Note: the PDK is modified. The flow below ran on ASAP7 with modified .lib files, in which the cells' delays, pin capacitances and power were randomly rescaled. The results are therefore not those of the original ASAP7. The other PDK files (.lef, .gds, wire RC) are unchanged.

File: src/rtl/spi_reg_burst.sv
// SPI mode-0 slave register bridge: cmd bit, address, then a burst of data words.
// Optional macro SPI_REG_BURST_SYNC_EN adds 2-flop input synchronizers.
//
// Ports:
//   clk, rst        system clock, synchronous active-high reset
//   ena             block enable (0 forces IDLE)
//   spi_cs_n        SPI chip select, active-low
//   spi_clk         SPI clock (mode 0)
//   spi_mosi        SPI data in, MSB first
//   spi_miso        SPI data out, MSB first
//   reg_addr        current register address
//   reg_data_i      peripheral read data (valid 1 cycle after reg_rd_stb)
//   reg_data_o      peripheral write data
//   reg_data_o_dv   one-cycle write strobe
//   reg_rd_stb      one-cycle read request
//   busy            frame in progress
module spi_reg_burst #(
    parameter int ADDR_W   = 4,
    parameter int DATA_W   = 8,
    parameter int AUTO_INC = 1
) (
    input  logic              clk,
    input  logic              rst,
    input  logic              ena,
    input  logic              spi_cs_n,
    input  logic              spi_clk,
    input  logic              spi_mosi,
    output logic              spi_miso,
    output logic [ADDR_W-1:0] reg_addr,
    input  logic [DATA_W-1:0] reg_data_i,
    output logic [DATA_W-1:0] reg_data_o,
    output logic              reg_data_o_dv,
    output logic              reg_rd_stb,
    output logic              busy
);

    localparam int SH_W  = (ADDR_W > DATA_W) ? ADDR_W : DATA_W;
    localparam int CNT_W = $clog2(SH_W) + 1;
    localparam logic [CNT_W-1:0] ADDR_LAST = CNT_W'(ADDR_W - 1);
    localparam logic [CNT_W-1:0] DATA_LAST = CNT_W'(DATA_W - 1);

    typedef enum logic [2:0] {IDLE, CMD, ADDR, WDATA, RDATA} state_t;

    logic cs_s, sck_s, mosi_s;

`ifdef SPI_REG_BURST_SYNC_EN
    logic [1:0] cs_sync_q, sck_sync_q, mosi_sync_q;

    always_ff @(posedge clk) begin
        if (rst) begin
            cs_sync_q   <= '0;
            sck_sync_q  <= '0;
            mosi_sync_q <= '0;
        end else begin
            cs_sync_q   <= {cs_sync_q[0], spi_cs_n};
            sck_sync_q  <= {sck_sync_q[0], spi_clk};
            mosi_sync_q <= {mosi_sync_q[0], spi_mosi};
        end
    end

    assign cs_s   = cs_sync_q[1];
    assign sck_s  = sck_sync_q[1];
    assign mosi_s = mosi_sync_q[1];
`else
    assign cs_s   = spi_cs_n;
    assign sck_s  = spi_clk;
    assign mosi_s = spi_mosi;
`endif

    state_t            state_q, state_d;
    logic [CNT_W-1:0]  cnt_q, cnt_d;
    logic [SH_W-1:0]   shift_q, shift_d;
    logic              cmd_q, cmd_d;
    logic [ADDR_W-1:0] addr_q, addr_d;
    logic [DATA_W-1:0] data_o_q, data_o_d;
    logic              dv_q, dv_d;
    logic              rd_stb_q, rd_stb_d;
    logic              ld_q, ld_d;
    logic              sck_prev_q, cs_prev_q;

    logic              sck_rise, sck_fall, cs_fall;
    logic [SH_W-1:0]   sh_next;
    logic [CNT_W-1:0]  cnt_inc;

    // Prev-state flops reset low so a CS held low through reset
    // never looks like a fresh frame start.
    assign sck_rise = sck_s & ~sck_prev_q;
    assign sck_fall = ~sck_s & sck_prev_q;
    assign cs_fall  = ~cs_s & cs_prev_q;
    assign sh_next  = {shift_q[SH_W-2:0], mosi_s};
    assign cnt_inc  = cnt_q + CNT_W'(1);

    always_comb begin
        state_d  = state_q;
        cnt_d    = cnt_q;
        shift_d  = shift_q;
        cmd_d    = cmd_q;
        addr_d   = addr_q;
        data_o_d = data_o_q;
        dv_d     = 1'b0;
        rd_stb_d = 1'b0;
        ld_d     = rd_stb_q;

        // Address steps the cycle after a write strobe.
        if (dv_q && AUTO_INC != 0) addr_d = addr_q + ADDR_W'(1);
        // Read data lands one cycle after the request.
        if (ld_q) shift_d[DATA_W-1:0] = reg_data_i;

        unique case (state_q)
            IDLE: begin
                if (ena && cs_fall) begin
                    state_d = CMD;
                    cnt_d   = '0;
                end
            end
            CMD: begin
                if (sck_rise) begin
                    cmd_d   = mosi_s;
                    state_d = ADDR;
                    cnt_d   = '0;
                end
            end
            ADDR: begin
                if (sck_rise) begin
                    shift_d = sh_next;
                    cnt_d   = cnt_inc;
                    if (cnt_q == ADDR_LAST) begin
                        addr_d = sh_next[ADDR_W-1:0];
                        cnt_d  = '0;
                        if (cmd_q) begin
                            state_d = WDATA;
                        end else begin
                            state_d  = RDATA;
                            rd_stb_d = 1'b1;
                        end
                    end
                end
            end
            WDATA: begin
                if (sck_rise) begin
                    shift_d = sh_next;
                    cnt_d   = cnt_inc;
                    if (cnt_q == DATA_LAST) begin
                        cnt_d    = '0;
                        data_o_d = sh_next[DATA_W-1:0];
                        dv_d     = 1'b1;
                    end
                end
            end
            RDATA: begin
                // The fall right after a word boundary must not shift:
                // the freshly loaded MSB is still on the wire.
                if (sck_fall && cnt_q != '0)
                    shift_d = {shift_q[SH_W-2:0], 1'b0};
                if (sck_rise) begin
                    cnt_d = cnt_inc;
                    if (cnt_q == DATA_LAST) begin
                        cnt_d    = '0;
                        rd_stb_d = 1'b1;
                        if (AUTO_INC != 0) addr_d = addr_q + ADDR_W'(1);
                    end
                end
            end
            default: state_d = IDLE;
        endcase

        // Abort after edge processing so a completing edge still strobes.
        if (state_q != IDLE && (cs_s || !ena)) state_d = IDLE;
    end

    always_ff @(posedge clk) begin
        if (rst) begin
            state_q    <= IDLE;
            cnt_q      <= '0;
            shift_q    <= '0;
            cmd_q      <= 1'b0;
            addr_q     <= '0;
            data_o_q   <= '0;
            dv_q       <= 1'b0;
            rd_stb_q   <= 1'b0;
            ld_q       <= 1'b0;
            sck_prev_q <= 1'b0;
            cs_prev_q  <= 1'b0;
        end else begin
            state_q    <= state_d;
            cnt_q      <= cnt_d;
            shift_q    <= shift_d;
            cmd_q      <= cmd_d;
            addr_q     <= addr_d;
            data_o_q   <= data_o_d;
            dv_q       <= dv_d;
            rd_stb_q   <= rd_stb_d;
            ld_q       <= ld_d;
            sck_prev_q <= sck_s;
            cs_prev_q  <= cs_s;
        end
    end

    assign busy          = (state_q != IDLE);
    assign spi_miso      = (state_q == RDATA) & shift_q[DATA_W-1];
    assign reg_addr      = addr_q;
    assign reg_data_o    = data_o_q;
    assign reg_data_o_dv = dv_q;
    assign reg_rd_stb    = rd_stb_q;

endmodule

File: config.mk
export PLATFORM = asap7
export DESIGN_NAME = spi_reg_burst
export DESIGN_NICKNAME = d
export VERILOG_FILES = /design/src/rtl/spi_reg_burst.sv
export SDC_FILE = /design/constraint.sdc
export NUM_CORES = 1
export LEC_CHECK = 0
export ABC_AREA = 1
export BUFFER_PORTS_ARGS = -buffer_cell BUFx2_ASAP7_75t_R
export CAP_MARGIN = 20
export CELL_PAD_IN_SITES_DETAIL_PLACEMENT = 2
export CELL_PAD_IN_SITES_GLOBAL_PLACEMENT = 2
export CORE_MARGIN = 2.5
export CORE_UTILIZATION = 37
export CORNER = TC
export DETAILED_ROUTE_END_ITERATION = 8
export PLACE_DENSITY = 0.87
export SLEW_MARGIN = 20
export SYNTH_ARGS = -nofsm -noshare
export SYNTH_HDL_FRONTEND = slang
export SYNTH_SLANG_ARGS = --single-unit
export TC_NLDM_LIB_FILES = /design/modified/asap7sc7p5t_AO_RVT_TT_nldm_211120.lib /design/modified/asap7sc7p5t_INVBUF_RVT_TT_nldm_220122.lib /design/modified/asap7sc7p5t_OA_RVT_TT_nldm_211120.lib /design/modified/asap7sc7p5t_SIMPLE_RVT_TT_nldm_211120.lib /design/modified/asap7sc7p5t_SEQ_RVT_TT_nldm_220123.lib
File: constraint.sdc
# times in ps, capacitances in fF
create_clock -name clk -period 360 [get_ports clk]
set_clock_uncertainty 10 [all_clocks]
set_input_delay 18 -clock clk [delete_from_list [all_inputs] [get_ports clk]]
set_output_delay 18 -clock clk [all_outputs]
set_load 0.5 [all_outputs]
File: asap7_excerpts/config.mk
# Some lines of asap7/config.mk
# The design's config.mk overrides what is set with ?=.
export DONT_USE_CELLS          = *x1p*_ASAP7* *xp*_ASAP7*
export DONT_USE_CELLS          += SDF* ICG*
export IO_PLACER_H             ?= M4
export IO_PLACER_V             ?= M5
export MIN_ROUTING_LAYER       ?= M2
export MIN_CLK_ROUTING_LAYER   ?= M4
export MAX_ROUTING_LAYER       ?= M7
File: asap7_excerpts/tech.lef
# Some lines of asap7/lef/asap7_tech_1x_201209.lef
LAYER M2
  TYPE ROUTING ;
  DIRECTION HORIZONTAL ;
  WIDTH 0.018 ;
  PITCH 0.045 0.036 ;
END M2
LAYER M3
  TYPE ROUTING ;
  DIRECTION VERTICAL ;
  PITCH 0.036 ;
  WIDTH 0.018 ;
END M3
LAYER M4
  TYPE ROUTING ;
  DIRECTION HORIZONTAL ;
  PITCH 0.048 ;
  WIDTH 0.024 ;
END M4
LAYER M5
  TYPE ROUTING ;
  DIRECTION VERTICAL ;
  PITCH 0.048 ;
  WIDTH 0.024 ;
END M5
LAYER M6
  TYPE ROUTING ;
  DIRECTION HORIZONTAL ;
  PITCH 0.064 ;
  WIDTH 0.032 ;
END M6
LAYER M7
  TYPE ROUTING ;
  DIRECTION VERTICAL ;
  PITCH 0.064 ;
  WIDTH 0.032 ;
  TYPE ROUTING ;
  DIRECTION VERTICAL ;
END M7
# Some lines of asap7/lef/asap7sc7p5t_28_R_1x_220121a.lef
SITE asap7sc7p5t
  CLASS CORE ;
  SIZE 0.054 BY 0.270 ;
END asap7sc7p5t
File: asap7_excerpts/setRC.tcl
# Some lines of asap7/setRC.tcl
# Resistance in kohm and capacitance in fF, per um of wire. Final timing uses extracted values instead.
set_layer_rc -layer M2 -resistance 4.62311E-02 -capacitance 1.84542E-01
set_layer_rc -layer M3 -resistance 3.63251E-02 -capacitance 1.53955E-01
set_layer_rc -layer M4 -resistance 2.03083E-02 -capacitance 1.89434E-01
set_layer_rc -layer M5 -resistance 1.93005E-02 -capacitance 1.71593E-01
set_layer_rc -layer M6 -resistance 1.18619E-02 -capacitance 1.76146E-01
set_layer_rc -layer M7 -resistance 1.25311E-02 -capacitance 1.47030E-01
set_wire_rc -signal -resistance 3.23151E-02 -capacitance 1.73323E-01
set_wire_rc -clock -resistance 5.13971E-02 -capacitance 1.44549E-01
File: asap7_excerpts/modified/cells.lib
/* Modified .lib (not the original ASAP7 values) */
/* An excerpt, not the whole library; the values are the modified ones that the flow read. Cells:
   for some kinds of gate, the type with the most total area after synthesis of the first run. It
   also covers part of the worst setup path after synthesis of the first run. Delay tables are given
   for some arcs of that path, cut to the rows and columns near its slews and loads. The other
   tables are samples, cut to their first index points. Units and nominal conditions, the same in
   each file, are given once. Other cells, attributes and tables are omitted. */
/* /design/modified/asap7sc7p5t_AO_RVT_TT_nldm_211120.lib (modified) */
library (asap7sc7p5t_AO_RVT_TT_nldm_211120) {
  delay_model : table_lookup;
  capacitive_load_unit (1,ff);
  leakage_power_unit : "1pW";
  time_unit : "1ps";
  voltage_unit : "1V";
  nom_voltage : 0.7;
  lu_table_template (delay_template_7x7_x1) {
    variable_1 : input_net_transition;
    variable_2 : total_output_net_capacitance;
  }
  power_lut_template (power_template_7x7_x1) {
    variable_1 : input_transition_time;
    variable_2 : total_output_net_capacitance;
  }
  cell (AOI21x1_ASAP7_75t_R) {
    area : 0.11664;
    leakage_power () {
      value : 115.533;
    }
    pin (Y) {
      direction : output;
      function : "(!A1 * !B) + (!A2 * !B)";
      max_capacitance : 23.04;
      timing () {
        related_pin : "A2";
        timing_sense : negative_unate;
        timing_type : combinational;
        cell_rise (delay_template_7x7_x1) {
          index_1 ("5, 10, 20");
          index_2 ("0.36, 0.72");
          values ( \
            "7.75832, 9.02299", \
            "8.9804, 10.2297", \
            "10.9728, 12.4223" \
          );
        }
      }
      internal_power () {
        related_pin : "B";
        when : "(!A1 * !A2)";
        rise_power (power_template_7x7_x1) {
          index_1 ("5, 10");
          index_2 ("0.36, 0.72, 1.44");
          values ( \
            "0.279023, 0.283364, 0.288662", \
            "0.272703, 0.278103, 0.282988" \
          );
        }
      }
    }
    pin (A1) {
      direction : input;
      capacitance : 1.39065;
      rise_capacitance : 1.37354;
      fall_capacitance : 1.39065;
    }
    pin (A2) {
      direction : input;
      capacitance : 1.20411;
      rise_capacitance : 1.20411;
      fall_capacitance : 1.20308;
    }
    pin (B) {
      direction : input;
      capacitance : 1.41796;
      rise_capacitance : 1.41796;
      fall_capacitance : 1.4155;
    }
  }
}
/* /design/modified/asap7sc7p5t_INVBUF_RVT_TT_nldm_220122.lib (modified) */
library (asap7sc7p5t_INVBUF_RVT_TT_nldm_211120) {
  lu_table_template (delay_template_7x7_x1) {
    variable_1 : input_net_transition;
    variable_2 : total_output_net_capacitance;
  }
  cell (BUFx6f_ASAP7_75t_R) {
    area : 0.1458;
    leakage_power () {
      value : 527.961;
    }
    pin (Y) {
      direction : output;
      function : "A";
      max_capacitance : 184.32;
      timing () {
        related_pin : "A";
        timing_sense : positive_unate;
        timing_type : combinational;
        cell_rise (delay_template_7x7_x1) {
          index_1 ("10, 20");
          index_2 ("5.76, 11.52");
          values ( \
            "18.4597, 22.6331", \
            "21.6896, 25.8456" \
          );
        }
      }
    }
    pin (A) {
      direction : input;
      capacitance : 1.64793;
      rise_capacitance : 1.64632;
      fall_capacitance : 1.64793;
    }
  }
  cell (INVx1_ASAP7_75t_R) {
    area : 0.04374;
    leakage_power () {
      value : 37.3459;
    }
    pin (Y) {
      direction : output;
      function : "!A";
      max_capacitance : 46.08;
      timing () {
        related_pin : "A";
        timing_sense : negative_unate;
        timing_type : combinational;
        cell_fall (delay_template_7x7_x1) {
          index_1 ("5, 10, 20, 40");
          index_2 ("0.72, 1.44");
          values ( \
            "5.28456, 7.38867", \
            "6.78746, 8.94045", \
            "8.89337, 11.7694", \
            "11.6767, 15.6839" \
          );
        }
      }
    }
    pin (A) {
      direction : input;
      capacitance : 0.619928;
      rise_capacitance : 0.619928;
      fall_capacitance : 0.619647;
    }
  }
}
/* /design/modified/asap7sc7p5t_OA_RVT_TT_nldm_211120.lib (modified) */
library (asap7sc7p5t_OA_RVT_TT_nldm_211120) {
  lu_table_template (delay_template_7x7_x1) {
    variable_1 : input_net_transition;
    variable_2 : total_output_net_capacitance;
  }
  cell (OA21x2_ASAP7_75t_R) {
    area : 0.10206;
    leakage_power () {
      value : 147.592;
    }
    pin (Y) {
      direction : output;
      function : "(A1 * B) + (A2 * B)";
      max_capacitance : 92.16;
    }
    pin (A1) {
      direction : input;
      capacitance : 0.73773;
      rise_capacitance : 0.727703;
      fall_capacitance : 0.73773;
    }
    pin (A2) {
      direction : input;
      capacitance : 0.777905;
      rise_capacitance : 0.776619;
      fall_capacitance : 0.777905;
    }
    pin (B) {
      direction : input;
      capacitance : 0.76163;
      rise_capacitance : 0.76163;
      fall_capacitance : 0.751598;
    }
  }
  cell (OAI21x1_ASAP7_75t_R) {
    area : 0.11664;
    pin (Y) {
      direction : output;
      function : "(!A1 * !A2) + (!B)";
      max_capacitance : 46.08;
      timing () {
        related_pin : "A1";
        timing_sense : negative_unate;
        timing_type : combinational;
        cell_rise (delay_template_7x7_x1) {
          index_1 ("10, 20, 40, 80");
          index_2 ("0.72, 1.44");
          values ( \
            "11.4931, 14.2852", \
            "14.5453, 17.4823", \
            "18.9083, 22.7848", \
            "24.8722, 29.9688" \
          );
        }
      }
    }
    pin (A1) {
      direction : input;
      capacitance : 1.47949;
      rise_capacitance : 1.47949;
      fall_capacitance : 1.45908;
    }
    pin (A2) {
      direction : input;
      capacitance : 1.26682;
      rise_capacitance : 1.26682;
      fall_capacitance : 1.26672;
    }
    pin (B) {
      direction : input;
      capacitance : 1.66342;
      rise_capacitance : 1.66057;
      fall_capacitance : 1.66342;
    }
  }
}
/* /design/modified/asap7sc7p5t_SIMPLE_RVT_TT_nldm_211120.lib (modified) */
library (asap7sc7p5t_SIMPLE_RVT_TT_nldm_211120) {
  lu_table_template (delay_template_7x7_x1) {
    variable_1 : input_net_transition;
    variable_2 : total_output_net_capacitance;
  }
  power_lut_template (power_template_7x7_x1) {
    variable_1 : input_transition_time;
    variable_2 : total_output_net_capacitance;
  }
  cell (AND2x2_ASAP7_75t_R) {
    area : 0.08748;
    leakage_power () {
      value : 100.357;
    }
    pin (Y) {
      direction : output;
      function : "(A * B)";
      max_capacitance : 92.16;
      internal_power () {
        related_pin : "B";
        rise_power (power_template_7x7_x1) {
          index_1 ("5, 10, 20");
          index_2 ("1.44, 2.88");
          values ( \
            "0.155836, 0.162891", \
            "0.152826, 0.159804", \
            "0.147404, 0.151454" \
          );
        }
      }
    }
    pin (A) {
      direction : input;
      capacitance : 0.700823;
      rise_capacitance : 0.700823;
      fall_capacitance : 0.681649;
    }
    pin (B) {
      direction : input;
      capacitance : 0.763167;
      rise_capacitance : 0.762736;
      fall_capacitance : 0.763167;
    }
  }
  cell (AND3x1_ASAP7_75t_R) {
    area : 0.08748;
    pin (Y) {
      direction : output;
      function : "(A * B * C)";
      max_capacitance : 46.08;
      timing () {
        related_pin : "A";
        timing_sense : positive_unate;
        timing_type : combinational;
        cell_rise (delay_template_7x7_x1) {
          index_1 ("10, 20, 40");
          index_2 ("0.72, 1.44");
          values ( \
            "20.1831, 23.515", \
            "22.6766, 25.9127", \
            "26.9161, 30.2493" \
          );
        }
      }
    }
    pin (A) {
      direction : input;
      capacitance : 0.855145;
      rise_capacitance : 0.854198;
      fall_capacitance : 0.855145;
    }
    pin (B) {
      direction : input;
      capacitance : 0.801872;
      rise_capacitance : 0.801872;
      fall_capacitance : 0.784596;
    }
    pin (C) {
      direction : input;
      capacitance : 0.80082;
      rise_capacitance : 0.80082;
      fall_capacitance : 0.781952;
    }
  }
  cell (NAND2x1_ASAP7_75t_R) {
    area : 0.08748;
    leakage_power () {
      value : 106.746;
    }
    pin (Y) {
      direction : output;
      function : "(!A) + (!B)";
      max_capacitance : 46.08;
      timing () {
        related_pin : "A";
        timing_sense : negative_unate;
        timing_type : combinational;
        cell_rise (delay_template_7x7_x1) {
          index_1 ("5, 10");
          index_2 ("0.72, 1.44");
          values ( \
            "15.2543, 19.6117", \
            "17.776, 22.2764" \
          );
        }
      }
    }
    pin (A) {
      direction : input;
      capacitance : 1.22783;
      rise_capacitance : 1.22783;
      fall_capacitance : 1.18292;
    }
    pin (B) {
      direction : input;
      capacitance : 1.22801;
      rise_capacitance : 1.22617;
      fall_capacitance : 1.22801;
    }
  }
  cell (NOR2x1_ASAP7_75t_R) {
    area : 0.08748;
    leakage_power () {
      value : 81.2422;
    }
    pin (Y) {
      direction : output;
      function : "(!A * !B)";
      max_capacitance : 46.08;
      timing () {
        related_pin : "A";
        timing_sense : negative_unate;
        timing_type : combinational;
        cell_rise (delay_template_7x7_x1) {
          index_1 ("5, 10");
          index_2 ("0.72, 1.44, 2.88");
          values ( \
            "11.965, 15.582, 22.7076", \
            "13.9035, 17.549, 24.7116" \
          );
        }
      }
    }
    pin (A) {
      direction : input;
      capacitance : 1.15156;
      rise_capacitance : 1.1083;
      fall_capacitance : 1.15156;
    }
    pin (B) {
      direction : input;
      capacitance : 1.16976;
      rise_capacitance : 1.16976;
      fall_capacitance : 1.16692;
    }
  }
  cell (OR3x1_ASAP7_75t_R) {
    area : 0.08748;
    leakage_power () {
      value : 91.8714;
    }
    pin (Y) {
      direction : output;
      function : "(A) + (B) + (C)";
      max_capacitance : 46.08;
      timing () {
        related_pin : "A";
        timing_sense : positive_unate;
        timing_type : combinational;
        cell_rise (delay_template_7x7_x1) {
          index_1 ("5, 10");
          index_2 ("0.72, 1.44");
          values ( \
            "15.8326, 19.4743", \
            "17.8267, 21.4615" \
          );
        }
      }
    }
    pin (A) {
      direction : input;
      capacitance : 0.609254;
      rise_capacitance : 0.609254;
      fall_capacitance : 0.607094;
    }
    pin (B) {
      direction : input;
      capacitance : 0.569654;
      rise_capacitance : 0.557995;
      fall_capacitance : 0.569654;
    }
    pin (C) {
      direction : input;
      capacitance : 0.569948;
      rise_capacitance : 0.557202;
      fall_capacitance : 0.569948;
    }
  }
  cell (XNOR2x2_ASAP7_75t_R) {
    area : 0.16038;
    leakage_power () {
      value : 219.979;
    }
    pin (Y) {
      direction : output;
      function : "(A * B) + (!A * !B)";
      max_capacitance : 92.16;
      timing () {
        related_pin : "A";
        timing_sense : positive_unate;
        timing_type : combinational;
        when : "B";
        cell_rise (delay_template_7x7_x1) {
          index_1 ("5, 10");
          index_2 ("1.44, 2.88, 5.76");
          values ( \
            "31.9521, 37.3444, 46.6048", \
            "33.6367, 39.0284, 48.2907" \
          );
        }
      }
    }
    pin (A) {
      direction : input;
      capacitance : 1.21582;
      rise_capacitance : 1.21049;
      fall_capacitance : 1.21582;
    }
    pin (B) {
      direction : input;
      capacitance : 1.17544;
      rise_capacitance : 1.17544;
      fall_capacitance : 1.04471;
    }
  }
}
/* /design/modified/asap7sc7p5t_SEQ_RVT_TT_nldm_220123.lib (modified) */
library (asap7sc7p5t_SEQ_RVT_TT_nldm_220123) {
  lu_table_template (delay_template_7x7) {
    variable_1 : input_net_transition;
    variable_2 : total_output_net_capacitance;
  }
  power_lut_template (passive_power_template_7x1) {
    variable_1 : input_transition_time;
  }
  cell (DFFHQNx1_ASAP7_75t_R) {
    area : 0.2916;
    leakage_power () {
      value : 160.816;
    }
    pin (QN) {
      direction : output;
      function : "IQN";
      max_capacitance : 46.08;
      timing () {
        related_pin : "CLK";
        timing_sense : non_unate;
        timing_type : rising_edge;
        cell_rise (delay_template_7x7) {
          index_1 ("5, 10");
          index_2 ("5.76, 11.52");
          values ( \
            "88.333, 116.931", \
            "90.4277, 119.026" \
          );
        }
      }
    }
    pin (CLK) {
      direction : input;
      capacitance : 0.507968;
      rise_capacitance : 0.50768;
      fall_capacitance : 0.507968;
      internal_power () {
        when : "(!D * !QN)";
        fall_power (passive_power_template_7x1) {
          index_1 ("5, 10, 20");
          values ( \
            "0.510715, 0.50766, 0.50241" \
          );
        }
      }
    }
    pin (D) {
      direction : input;
      capacitance : 0.59794;
      rise_capacitance : 0.59794;
      fall_capacitance : 0.594605;
    }
    ff (IQN,IQNN) {
      clocked_on : "CLK";
      next_state : "!D";
    }
  }
}
# results with the modified .lib
### Use of the excerpt's cells after synthesis of the first run

Cells by type
* DFFHQNx1: count 33, area 9.623 sq um
* AND2x2: count 39, area 3.412 sq um
* AOI21x1: count 26, area 3.033 sq um
* INVx1: count 65, area 2.843 sq um
* AND3x1: count 27, area 2.362 sq um
* OA21x2: count 23, area 2.347 sq um
* OAI21x1: count 16, area 1.866 sq um
* NOR2x1: count 9, area 0.787 sq um
* BUFx6f: count 4, area 0.583 sq um
* NAND2x1: count 2, area 0.175 sq um
* XNOR2x2: count 1, area 0.160 sq um
* OR3x1: count 1, area 0.087 sq um
* other types (15): count 39, area 4.884 sq um
* all cells: count 285, area 32.163 sq um

### Worst setup path after synthesis of the first run, arc by arc

Ideal clock, no wire load.

* path type: register -> register
* clock arrival at the launching flip-flop: 0.0 ps

Arcs
* DFFHQNx1: pins CLK -> QN, edge in and out rise -> rise, input slew 0.0 ps, fanout 8, load 6.48 fF, cell delay 89.8 ps, output arrival 89.8 ps
* INVx2: pins A -> Y, edge in and out rise -> fall, input slew 80.7 ps, fanout 3, load 2.49 fF, cell delay 18.7 ps, output arrival 108.5 ps
* AND3x1: pins A -> Y, edge in and out fall -> fall, input slew 21.6 ps, fanout 1, load 0.86 fF, cell delay 17.3 ps, output arrival 125.8 ps
* BUFx3: pins A -> Y, edge in and out fall -> fall, input slew 9.2 ps, fanout 9, load 8.75 fF, cell delay 27.0 ps, output arrival 152.7 ps
* OAI21x1: pins A1 -> Y, edge in and out fall -> rise, input slew 23.5 ps, fanout 1, load 1.43 fF, cell delay 18.4 ps, output arrival 171.1 ps
* AND2x4: pins B -> Y, edge in and out rise -> rise, input slew 22.4 ps, fanout 4, load 4.06 fF, cell delay 22.1 ps, output arrival 193.2 ps
* BUFx6f: pins A -> Y, edge in and out rise -> rise, input slew 12.5 ps, fanout 10, load 8.27 fF, cell delay 21.1 ps, output arrival 214.3 ps
* AND3x1: pins A -> Y, edge in and out rise -> rise, input slew 16.1 ps, fanout 1, load 0.62 fF, cell delay 21.2 ps, output arrival 235.5 ps
* INVx1: pins A -> Y, edge in and out rise -> fall, input slew 10.7 ps, fanout 1, load 1.20 fF, cell delay 8.4 ps, output arrival 243.9 ps
* AOI21x1: pins A2 -> Y, edge in and out fall -> rise, input slew 9.6 ps, fanout 1, load 0.60 fF, cell delay 9.7 ps, output arrival 253.6 ps

* arrival time: 253.6 ps
* data required time: 323.9 ps
* slack: 70.2 ps

# results with the modified .lib
==> results of run 1 <==
[worst min-delay path, stage by stage]
cell,delay (ps)
BUFx2,15
AND2x2,16
INVx1,10
AO21x1,26
AOI21x1,10
[cells by family after synthesis]
logic type / after synthesis
AOI/OAI and AO/OA: 88
and+or+nand+nor: 83
DFF: 33
buffers and inverters: 79
xor gates and xnor gates: 2
[power breakdown]
part	switching, mW	total, mW	internal, mW
Sequential	0.00485	0.105	0.100
Combinational	0.0408	0.0618	0.0210
Clock	0.0435	0.0728	0.0293
[path summary, 6_finish.rpt]
kind / slack, ps / cells after the start / to / startpoint
hold reg to reg: 58 / 1 / ld_q$_SDFF_PP0_ / reg_rd_stb$_SDFF_PP0_
setup reg to reg: 43 / 6 / reg_addr[3]$_SDFF_PP0_ / state_q[1]$_SDFFE_PP0P_
hold / removal: 6 / 5 / state_q[2]$_SDFFE_PP0P_ / ena
setup / recovery: 43 / 6 / reg_addr[3]$_SDFF_PP0_ / state_q[1]$_SDFFE_PP0P_
[layout by cell type (no fill, tap or decap), types with 3 or more instances in the layout]
master and instances:
NOR2x1 9, AOI21x1 26, AO211x2 7, DFFHQNx1 33, BUFx2 45, AND2x2 39
BUFx3 3, AND3x1 27, AO21x1 12, OA21x2 23, OAI21x1 16, INVx1 65
[registers in the layout (all words and copies together) (netlist names)]
signal,cells
cs_prev_q,1
reg_rd_stb,1
reg_addr,4
shift_q,8
state_q,3
reg_data_o_dv,1
ld_q,1
reg_data_o,8
cnt_q,4
cmd_q,1
sck_prev_q,1
[final cells by class]
class                           count  area [µm²]
Tap cell                           66        1.92
Clock inverter                      1      0.0875
Multi-Input combinational cell    173        18.4
Inverter                           69        3.13
Fill cell                         579        45.3
Timing Repair Buffer               43        3.18
Clock buffer                        7       0.656
Sequential cell                    33        9.62
[repair_timing]
item                      in CTS  in global routing
setup buffers                  0                  0
hold buffers                   9                  2
hold endpoints to repair      18                  2
[layer usage]
layer  part of all wire  up-vias
M2                 0.41     1231
M4                0.048       23
M1                    -      985
M5                0.038        0
M6                    0        0
M7                    0        -
M3                 0.50       65
[Yosys cell counts (all sizes together)]
library cell	instances
DFFHQN	33
NOR2	9
AOI22	2
OR3	1
OAI22	1
NAND2	2
OA21	23
OAI21	16
AO21	12
AOI211	1
AOI21	26
AND2	42
AO211	7
XNOR2	1
INV	69
AND3	28
AND4	1
XOR2	1
BUF	10
[through the flow]
stage,power [mW],setup WS (ps)
4_1_cts,0.242,44.0
3_3_place_gp,0.169,60.5
3_5_place_dp,0.170,52.3
2_1_floorplan,0.165,70.2
5_1_grt,0.248,31.3
6_report,0.240,43.4
==> run metrics, run 1 <==
outcome completed; utilization after layout 0.449; Worst Tran Pin Value 137 ps; area of the core 82.3 µm²; CTS Buffer Depth 2; Avg Inst Size Synth 0.113 µm²; Pre-antenna DRT Iters 2; drt wl/cell 1.76 µm; Clock Tree Root BUFx2; Yosys reg bits 33; critical path required time 388 ps; Yosys top cell by area DFFHQNx1; critical path buffer and inverter count 2; Synth Net Count 299; M4 routed WL 33 µm; CTS resizes 0; IO Port Bufs 29; Syn Inst Count 285; WL M3 346 µm; layer with the highest usage M3; M3 Use GR 0.0880; Adder-Cell Fraction of Synth Area 0; Cell variety after synth 27; vias in the first global route 2430; # H-tree levels 2; post-DP HPWL 546 µm; remaining global-route overflow 0; main area contributors after synthesis DFFHQNx1, AND2x2, AOI21x1, INVx1, AND3x1; Crit path arrival time 345 ps; post-synthesis xor/xnor area fraction 0.00997; placed cell areas 35.4 µm²; post-placement cell count 373; main combinational cell family by area after synthesis compound AO/OA/AOI/OAI gates; Crit-path slowest cell DFFHQNx1; post-synthesis compound-gate area fraction 0.328; Final Hold Fails 0; insertion delay to the later sink of the worst-skew pair 56 ps; hold slack final 5.62 ps; Pleak 32.0 nW; Initial Util 0.391; part of the Yosys area used for sequential elements 0.299; WL M2 284 µm; Synth Warn # 1; Nets 339; total track usage 0.0417; Ant. Diodes 0; largest net degree at the start of global routing 19; drt total wl 690 µm; Setup TNS Final 0 ps; cells along the critical path INVx2 -> AND3x1 -> INVx1 -> NOR2x1 -> OAI22x1 -> AOI21x1; M2 Resource Use GR 0.0861; Tmin final 317 ps; first-pass GRT wire length 1150 µm; Post-Layout Cell Count 392; DRC 0; Die Y 14.3 µm; CP endpoint kind register; worst rel slew slack 0.573; Die ar. 205 µm²; fin crit share 0.879; floorplan die width 14.3 µm; CP delay by family, top flip-flops; Final Slew Violations 0; CTS sink cnt 33; I/O pins 30; CP max stage delay 104 ps; number of routed nets with antenna violations 0; # rows 33; final setup violation count 0; Area growth, synth to finish 14.9%; fmax 3160 MHz; CP max FO 9; CP startpoint kind register; Clk pin slew, worst setup/hold paths 37 ps; Max IR drop VDD 0.00147 V; Post-Syn Area 32.2 µm²; worst hold-check path type input pin to register; fraction of layout cells with a size suffix above 1 0.399; Power Density 6490 nW/µm²; Max Cap Viol 0; CTS tree built; Vias 2304; gp weighted congestion 0.522; RSZ-0062 raised after global routing false; drt first-iter violations 61; Synth top area share 0.299; Via density 5.88; GRT M4 Usage 0.0133; simple-gate portion of the synthesized area 0.233; final instance area 37.0 µm²; crit path kind register to register; CTS Buf Count 5
Power figures use the tool's default switching activity.
==> run 2: changes to the inputs <==
--- a/config.mk
+++ b/config.mk
@@ -5,7 +5,6 @@
 export SDC_FILE = /design/constraint.sdc
 export NUM_CORES = 1
 export LEC_CHECK = 0
-export ABC_AREA = 1
 export BUFFER_PORTS_ARGS = -buffer_cell BUFx2_ASAP7_75t_R
 export CAP_MARGIN = 20
 export CELL_PAD_IN_SITES_DETAIL_PLACEMENT = 2
@@ -14,7 +13,7 @@
 export CORE_UTILIZATION = 37
 export CORNER = TC
 export DETAILED_ROUTE_END_ITERATION = 8
-export PLACE_DENSITY = 0.87
+export PLACE_DENSITY = 0.86
 export SLEW_MARGIN = 20
 export SYNTH_ARGS = -nofsm -noshare
 export SYNTH_HDL_FRONTEND = slang
# results with the modified .lib
==> run metrics, run 2 <==
outcome completed; CTS sink cnt 33; most frequent cells in the layout BUFx2, NAND2x1, DFFHQNx1; main combinational cell family by area after synthesis simple AND/OR/NAND/NOR gates; R2R Path End reg_addr[0]$_SDFF_PP0_; final setup violation count 0; Int Power 0.123 mW; worst hold-check path type input pin to register; Synth top area share 0.355; I/O pins 30; Synth Warn # 1; fin crit share 0.960; drt wl/cell 1.93 µm; Die ar. 184 µm²; post-synthesis xor/xnor area fraction 0.0178; Synth Net Count 230; CTS tree built; Final Hold Fails 0; total power 0.184 mW; Vias 2076; worst rel slew slack 0.466; post-synthesis compound-gate area fraction 0.249; Max Cap Viol 0; Post-Layout Cell Count 333; # rows 30; part of the Yosys area used for sequential elements 0.355; Ant. Diodes 0; r2r worst-path depth 5; Sequential cell area 9.62 µm²; CP endpoint kind register; CTS Buf Count 5; Clk pin slew, worst setup/hold paths 37 ps; insertion delay to the later sink of the worst-skew pair 58 ps; Worst Tran Pin Value 171 ps; remaining global-route overflow 0; Syn Inst Count 216; post-placement cell count 302; CTS Buffer Depth 2; sequential share of power 0.532; Pre-antenna DRT Iters 4; drt first-iter violations 32; Adder-Cell Fraction of Synth Area 0.00485; Primary FF master, synth DFFHQNx1; FF-to-FF setup slack 14 ps; top post-synthesis cells by count DFFHQNx1, NAND2x1, INVx1; first-pass GRT wire length 1020 µm; commonest non-fill, non-tap cell in the layout BUFx2; floorplan die width 13.6 µm; simple-gate portion of the synthesized area 0.280; IO Port Bufs 29; DRC 0; Clock Tree Root BUFx2; Post-Syn Area 27.1 µm²; Clk network pwr share 0.347; Die Y 13.6 µm; Multi-input gate area 14.9 µm²; gp weighted congestion 0.538; Avg Inst Size Synth 0.125 µm²; number of routed nets with antenna violations 0; ys async rst share 0; Nets 286; critical path required time 392 ps; Final Slew Violations 0; Min-Delay Startpoint spi_clk; crit path kind register to register; post-DP HPWL 492 µm; CP max FO 7; CP max stage delay 101 ps; CP startpoint kind register; fraction of layout cells with a size suffix above 1 0.458; Yosys top cell by area DFFHQNx1; worst r2r src cnt_q[1]$_SDFFE_PP0P_; fmax 2890 MHz; Initial Util 0.394; # H-tree levels 2; drt total wl 644 µm; Power Density 5570 nW/µm²; Via density 6.23; Yosys reg bits 33; Area growth, synth to finish 21.9%; main area contributors after synthesis DFFHQNx1, NAND2x1, OA211x2, INVx1, OAI21x1; Crit path arrival time 378 ps; Net Sw Frac 0.329; Comb pwr share 0.122; Tmin final 346 ps; final instance area 33.0 µm²; Max IR drop VDD 0.00136 V; cells along the critical path NOR2x1 -> AND2x2 -> NAND2x1 -> AND5x1 -> AO221x1; Hold Path Sink sck_prev_q$_SDFF_PP0_; total track usage 0.0443; largest net degree at the start of global routing 20; Cell variety after synth 32; Pleak 31.2 nW; Net Switching 0.0604 mW; RSZ-0062 raised after global routing false; worst hold path depth 4; Fill cells 480; area of the core 68.7 µm²; Crit-path slowest cell DFFHQNx1; placed cell areas 30.6 µm²; vias in the first global route 2034
run 2: kinds of logic (layout without fill, tap and decap cells):
group | count (synthesis) | count (layout)
compound gates | 56 | 56
simple gates | 80 | 80
xor+xnor | 3 | 3
fa+ha+maj | 1 | 1
buf+inv | 43 | 100
flops | 33 | 33
run 2: cell type report:
| cell class | count | share of cell area |
|---|---|---|
| Clock buffer | 5 | 0.0110 |
| Clock inverter | 3 | 0.00795 |
| Inverter | 30 | 0.0398 |
| Multi-Input combinational cell | 140 | 0.453 |
| Sequential cell | 33 | 0.292 |
| Tap cell | 60 | 0.0530 |
| Timing Repair Buffer | 62 | 0.144 |
run 2: power groups by stage:
stage               Clock (mW)  Combinational [mW]  Sequential [mW]
finish                  0.0637              0.0224           0.0977
global route            0.0686              0.0234           0.0977
CTS                     0.0646              0.0224           0.0977
detailed placement           0              0.0184            0.102
global placement             0              0.0182            0.102
floorplan                    0              0.0129            0.102
run 2: worst max-delay path by stage:
stage                                       start                    endpoint  slack, ps
final                       cnt_q[1]$_SDFFE_PP0P_      reg_addr[0]$_SDFF_PP0_         14
after global routing        cnt_q[1]$_SDFFE_PP0P_      reg_addr[0]$_SDFF_PP0_          5
after CTS                   sck_prev_q$_SDFF_PP0_      reg_addr[0]$_SDFF_PP0_          8
after detailed placement    sck_prev_q$_SDFF_PP0_  reg_data_o[4]$_SDFFE_PP0P_         -4
after global placement      sck_prev_q$_SDFF_PP0_  reg_data_o[6]$_SDFFE_PP0P_          4
after floorplan           state_q[1]$_SDFFE_PP0P_      reg_addr[0]$_SDFF_PP0_         25
run 2: per-layer routing:
layer	up-vias	global-route usage	routed length, µm
M1	845	-	-
M2	1141	0.0876	253
M3	64	0.0904	323
M4	26	0.0201	41
M5	0	0.0167	26
M6	0	0	0
M7	-	0	0
run 2: critical path, delay by kind of cell (launching register included):
| family | cells | cell delay (ps) |
|---|---|---|
| compound gates | 1 | 19 |
| flops | 1 | 101 |
| simple gates | 4 | 198 |
run 2: repair_timing:
item | in CTS | in global routing
pin swaps | 1 | 0
hold endpoints to repair | 17 | 0
setup buffers | 1 | 0
resized for setup | 0 | 1
hold buffers | 22 | 0
setup endpoints to repair | 7 | 1
run 2: metrics by stage:
step / setup TNS (ps) / worst slack, ps / hold slack, ps / util
floorplan: 0 / 25.3 / 3.38 / -
global placement: 0 / 4.12 / 28.0 / 0.446
detailed placement: -17.0 / -4.04 / 28.5 / 0.446
CTS: 0 / 8.46 / 2.30 / 0.480
global route: 0 / 4.93 / 1.64 / 0.480
finish: 0 / 14.2 / 4.57 / 0.480
==> run 3: changes to the inputs <==
--- a/config.mk
+++ b/config.mk
@@ -10,10 +10,11 @@
 export CELL_PAD_IN_SITES_DETAIL_PLACEMENT = 2
 export CELL_PAD_IN_SITES_GLOBAL_PLACEMENT = 2
 export CORE_MARGIN = 2.5
-export CORE_UTILIZATION = 37
+export CORE_UTILIZATION = 40
 export CORNER = TC
 export DETAILED_ROUTE_END_ITERATION = 8
-export PLACE_DENSITY = 0.86
+export GPL_ROUTABILITY_DRIVEN = 0
+export PLACE_DENSITY = 0.91
 export SLEW_MARGIN = 20
 export SYNTH_ARGS = -nofsm -noshare
 export SYNTH_HDL_FRONTEND = slang
==> constraint.sdc (replaced) <==
# times in ps, capacitances in fF
create_clock -name clk -period 430 [get_ports clk]
set_clock_uncertainty 10 [all_clocks]
set_input_delay 21.5 -clock clk [delete_from_list [all_inputs] [get_ports clk]]
set_output_delay 21.5 -clock clk [all_outputs]
set_load 10 [all_outputs]
# results with the modified .lib
==> run metrics, run 3 (synthesis results as in run 2) <==
outcome completed; worst rel slew slack 0.351; Vias 1915; sequential share of power 0.542; cells along the critical path NAND2x2 -> OR5x1 -> NOR3x2 -> NAND2x1 -> OA211x2; post-placement cell count 294; Die ar. 175 µm²; Via density 6.12; fraction of layout cells with a size suffix above 1 0.416; post-DP HPWL 473 µm; Setup TNS Final 0 ps; floorplan die width 13.2 µm; crit path capture reg_data_o[2]$_SDFFE_PP0P_; insertion delay to the later sink of the worst-skew pair 56 ps; Nets 268; CTS resizes 0; CP startpoint kind register; IO Port Bufs 29; Net Switching 0.0497 mW; number of routed nets with antenna violations 0; Setup crit start sck_prev_q$_SDFF_PP0_; r2r worst-path depth 5; Crit path arrival time 410 ps; Comb pwr share 0.112; drt wl/cell 1.98 µm; critical path depth 5; RSZ-0062 raised after global routing false; Ant. Diodes 0; crit path kind register to register; vias in the first global route 1973; total track usage 0.0431; CTS Buf Count 5; Die Y 13.2 µm; Initial Util 0.424; commonest non-fill, non-tap cell in the layout BUFx2; CTS tree built; largest net degree at the start of global routing 33; Max Cap Viol 0; area of the core 63.8 µm²; Clk network pwr share 0.346; Final Slew Violations 0; Max IR drop VDD 0.00138 V; drt total wl 620 µm; Net Sw Frac 0.328; CP max FO 16; fmax 2640 MHz; CP endpoint kind register; drt first-iter violations 69; I/O pins 30; Crit-path slowest cell DFFHQNx1; worst r2r src sck_prev_q$_SDFF_PP0_; Final Hold Fails 0; # H-tree levels 2; placed cell areas 30.0 µm²; worst hold-check path type input pin to register; critical path buffer and inverter count 0; remaining global-route overflow 0; Pre-antenna DRT Iters 3; CP delay by family, top simple AND/OR/NAND/NOR gates; FF-to-FF setup slack 51 ps; Clock Tree Root BUFx2; dpl ws 55.4 ps; first-pass GRT wire length 994 µm; CP max stage delay 93 ps; fin crit share 0.880; Power Density 4820 nW/µm²; R2R Path End reg_data_o[2]$_SDFFE_PP0P_; Worst Tran Pin Value 208 ps; final instance area 31.4 µm²; Int Power 0.102 mW; Pleak 28.2 nW; critical path required time 462 ps; CTS Buffer Depth 2; Post-Layout Cell Count 313; Area growth, synth to finish 16.2%; Clk pin slew, worst setup/hold paths 38 ps; DRC 0; CTS sink cnt 33; most frequent cells in the layout BUFx2, NAND2x1, DFFHQNx1; Tmin final 379 ps; final setup violation count 0; # rows 29; final worst slack 51.4 ps
-- run 3: cell count changes in the layout (fill, tap and decap cells not counted), sizes merged --
cell / delta
BUF: -18
-- run 3: worst register-to-register path, stage by stage, from the launching register on --
cell and delay (ps):
DFFHQNx1 93, NAND2x2 44, OR5x1 66, NOR3x2 77, NAND2x1 42, OA211x2 32
-- run 3: area by class of cell --
class,instances,area [µm²]
clock inverter,3,0.262
tap,58,1.69
multi-input combinational,140,14.9
sequential,33,9.62
timing repair buffer,44,3.27
clock buffer,5,0.365
fill,426,32.4
inverter,30,1.31
-- run 3: layer usage --
layer	GRT usage	part of all wire	routed length [µm]	vias up
M2	0.0876	0.40	248	1030
M7	0	0	0	-
M3	0.0890	0.50	310	56
M4	0.0201	0.066	41	20
M6	0	0	0	0
M1	-	-	-	809
M5	0.0120	0.031	19	0
-- run 3: through the flow --
stage / utilization / power [mW] / hold slack [ps]
after floorplan: - / 0.0971 / 6.88
after global placement: 0.470 / 0.101 / 31.5
after detailed placement: 0.470 / 0.101 / 32.0
after CTS: 0.491 / 0.152 / 0.482
after global routing: 0.493 / 0.156 / 0.180
final: 0.493 / 0.151 / 1.78
-- run 3: power groups by stage --
| stage | sequential, mW | combinational, mW | clock [mW] |
|---|---|---|---|
| floorplan | 0.0856 | 0.0115 | 0 |
| global placement | 0.0858 | 0.0151 | 0 |
| detailed placement | 0.0858 | 0.0153 | 0 |
| CTS | 0.0821 | 0.0168 | 0.0533 |
| global route | 0.0821 | 0.0177 | 0.0559 |
| finish | 0.0821 | 0.0169 | 0.0525 |
-- run 3: how the worst min path moves through the flow --
stage / cells past startpoint / from / slack, ps / end
after CTS: 4 / rst / 0.5 / ld_q$_SDFF_PP0_
after global placement: 2 / spi_cs_n / 31 / cs_prev_q$_SDFF_PP0_
after floorplan: 1 / rst / 7 / ld_q$_SDFF_PP0_
final: 4 / reg_data_i[6] / 2 / shift_q[6]$_SDFF_PP0_
after detailed placement: 2 / spi_cs_n / 32 / cs_prev_q$_SDFF_PP0_
after global routing: 4 / rst / 0.2 / ld_q$_SDFF_PP0_
-- run 3: repair_timing --
| item | 4_1_cts | 5_1_grt |
|---|---|---|
| setup buffers | 0 | 0 |
| endpoints found under the hold margin | 10 | 1 |
| hold buffers | 10 | 1 |
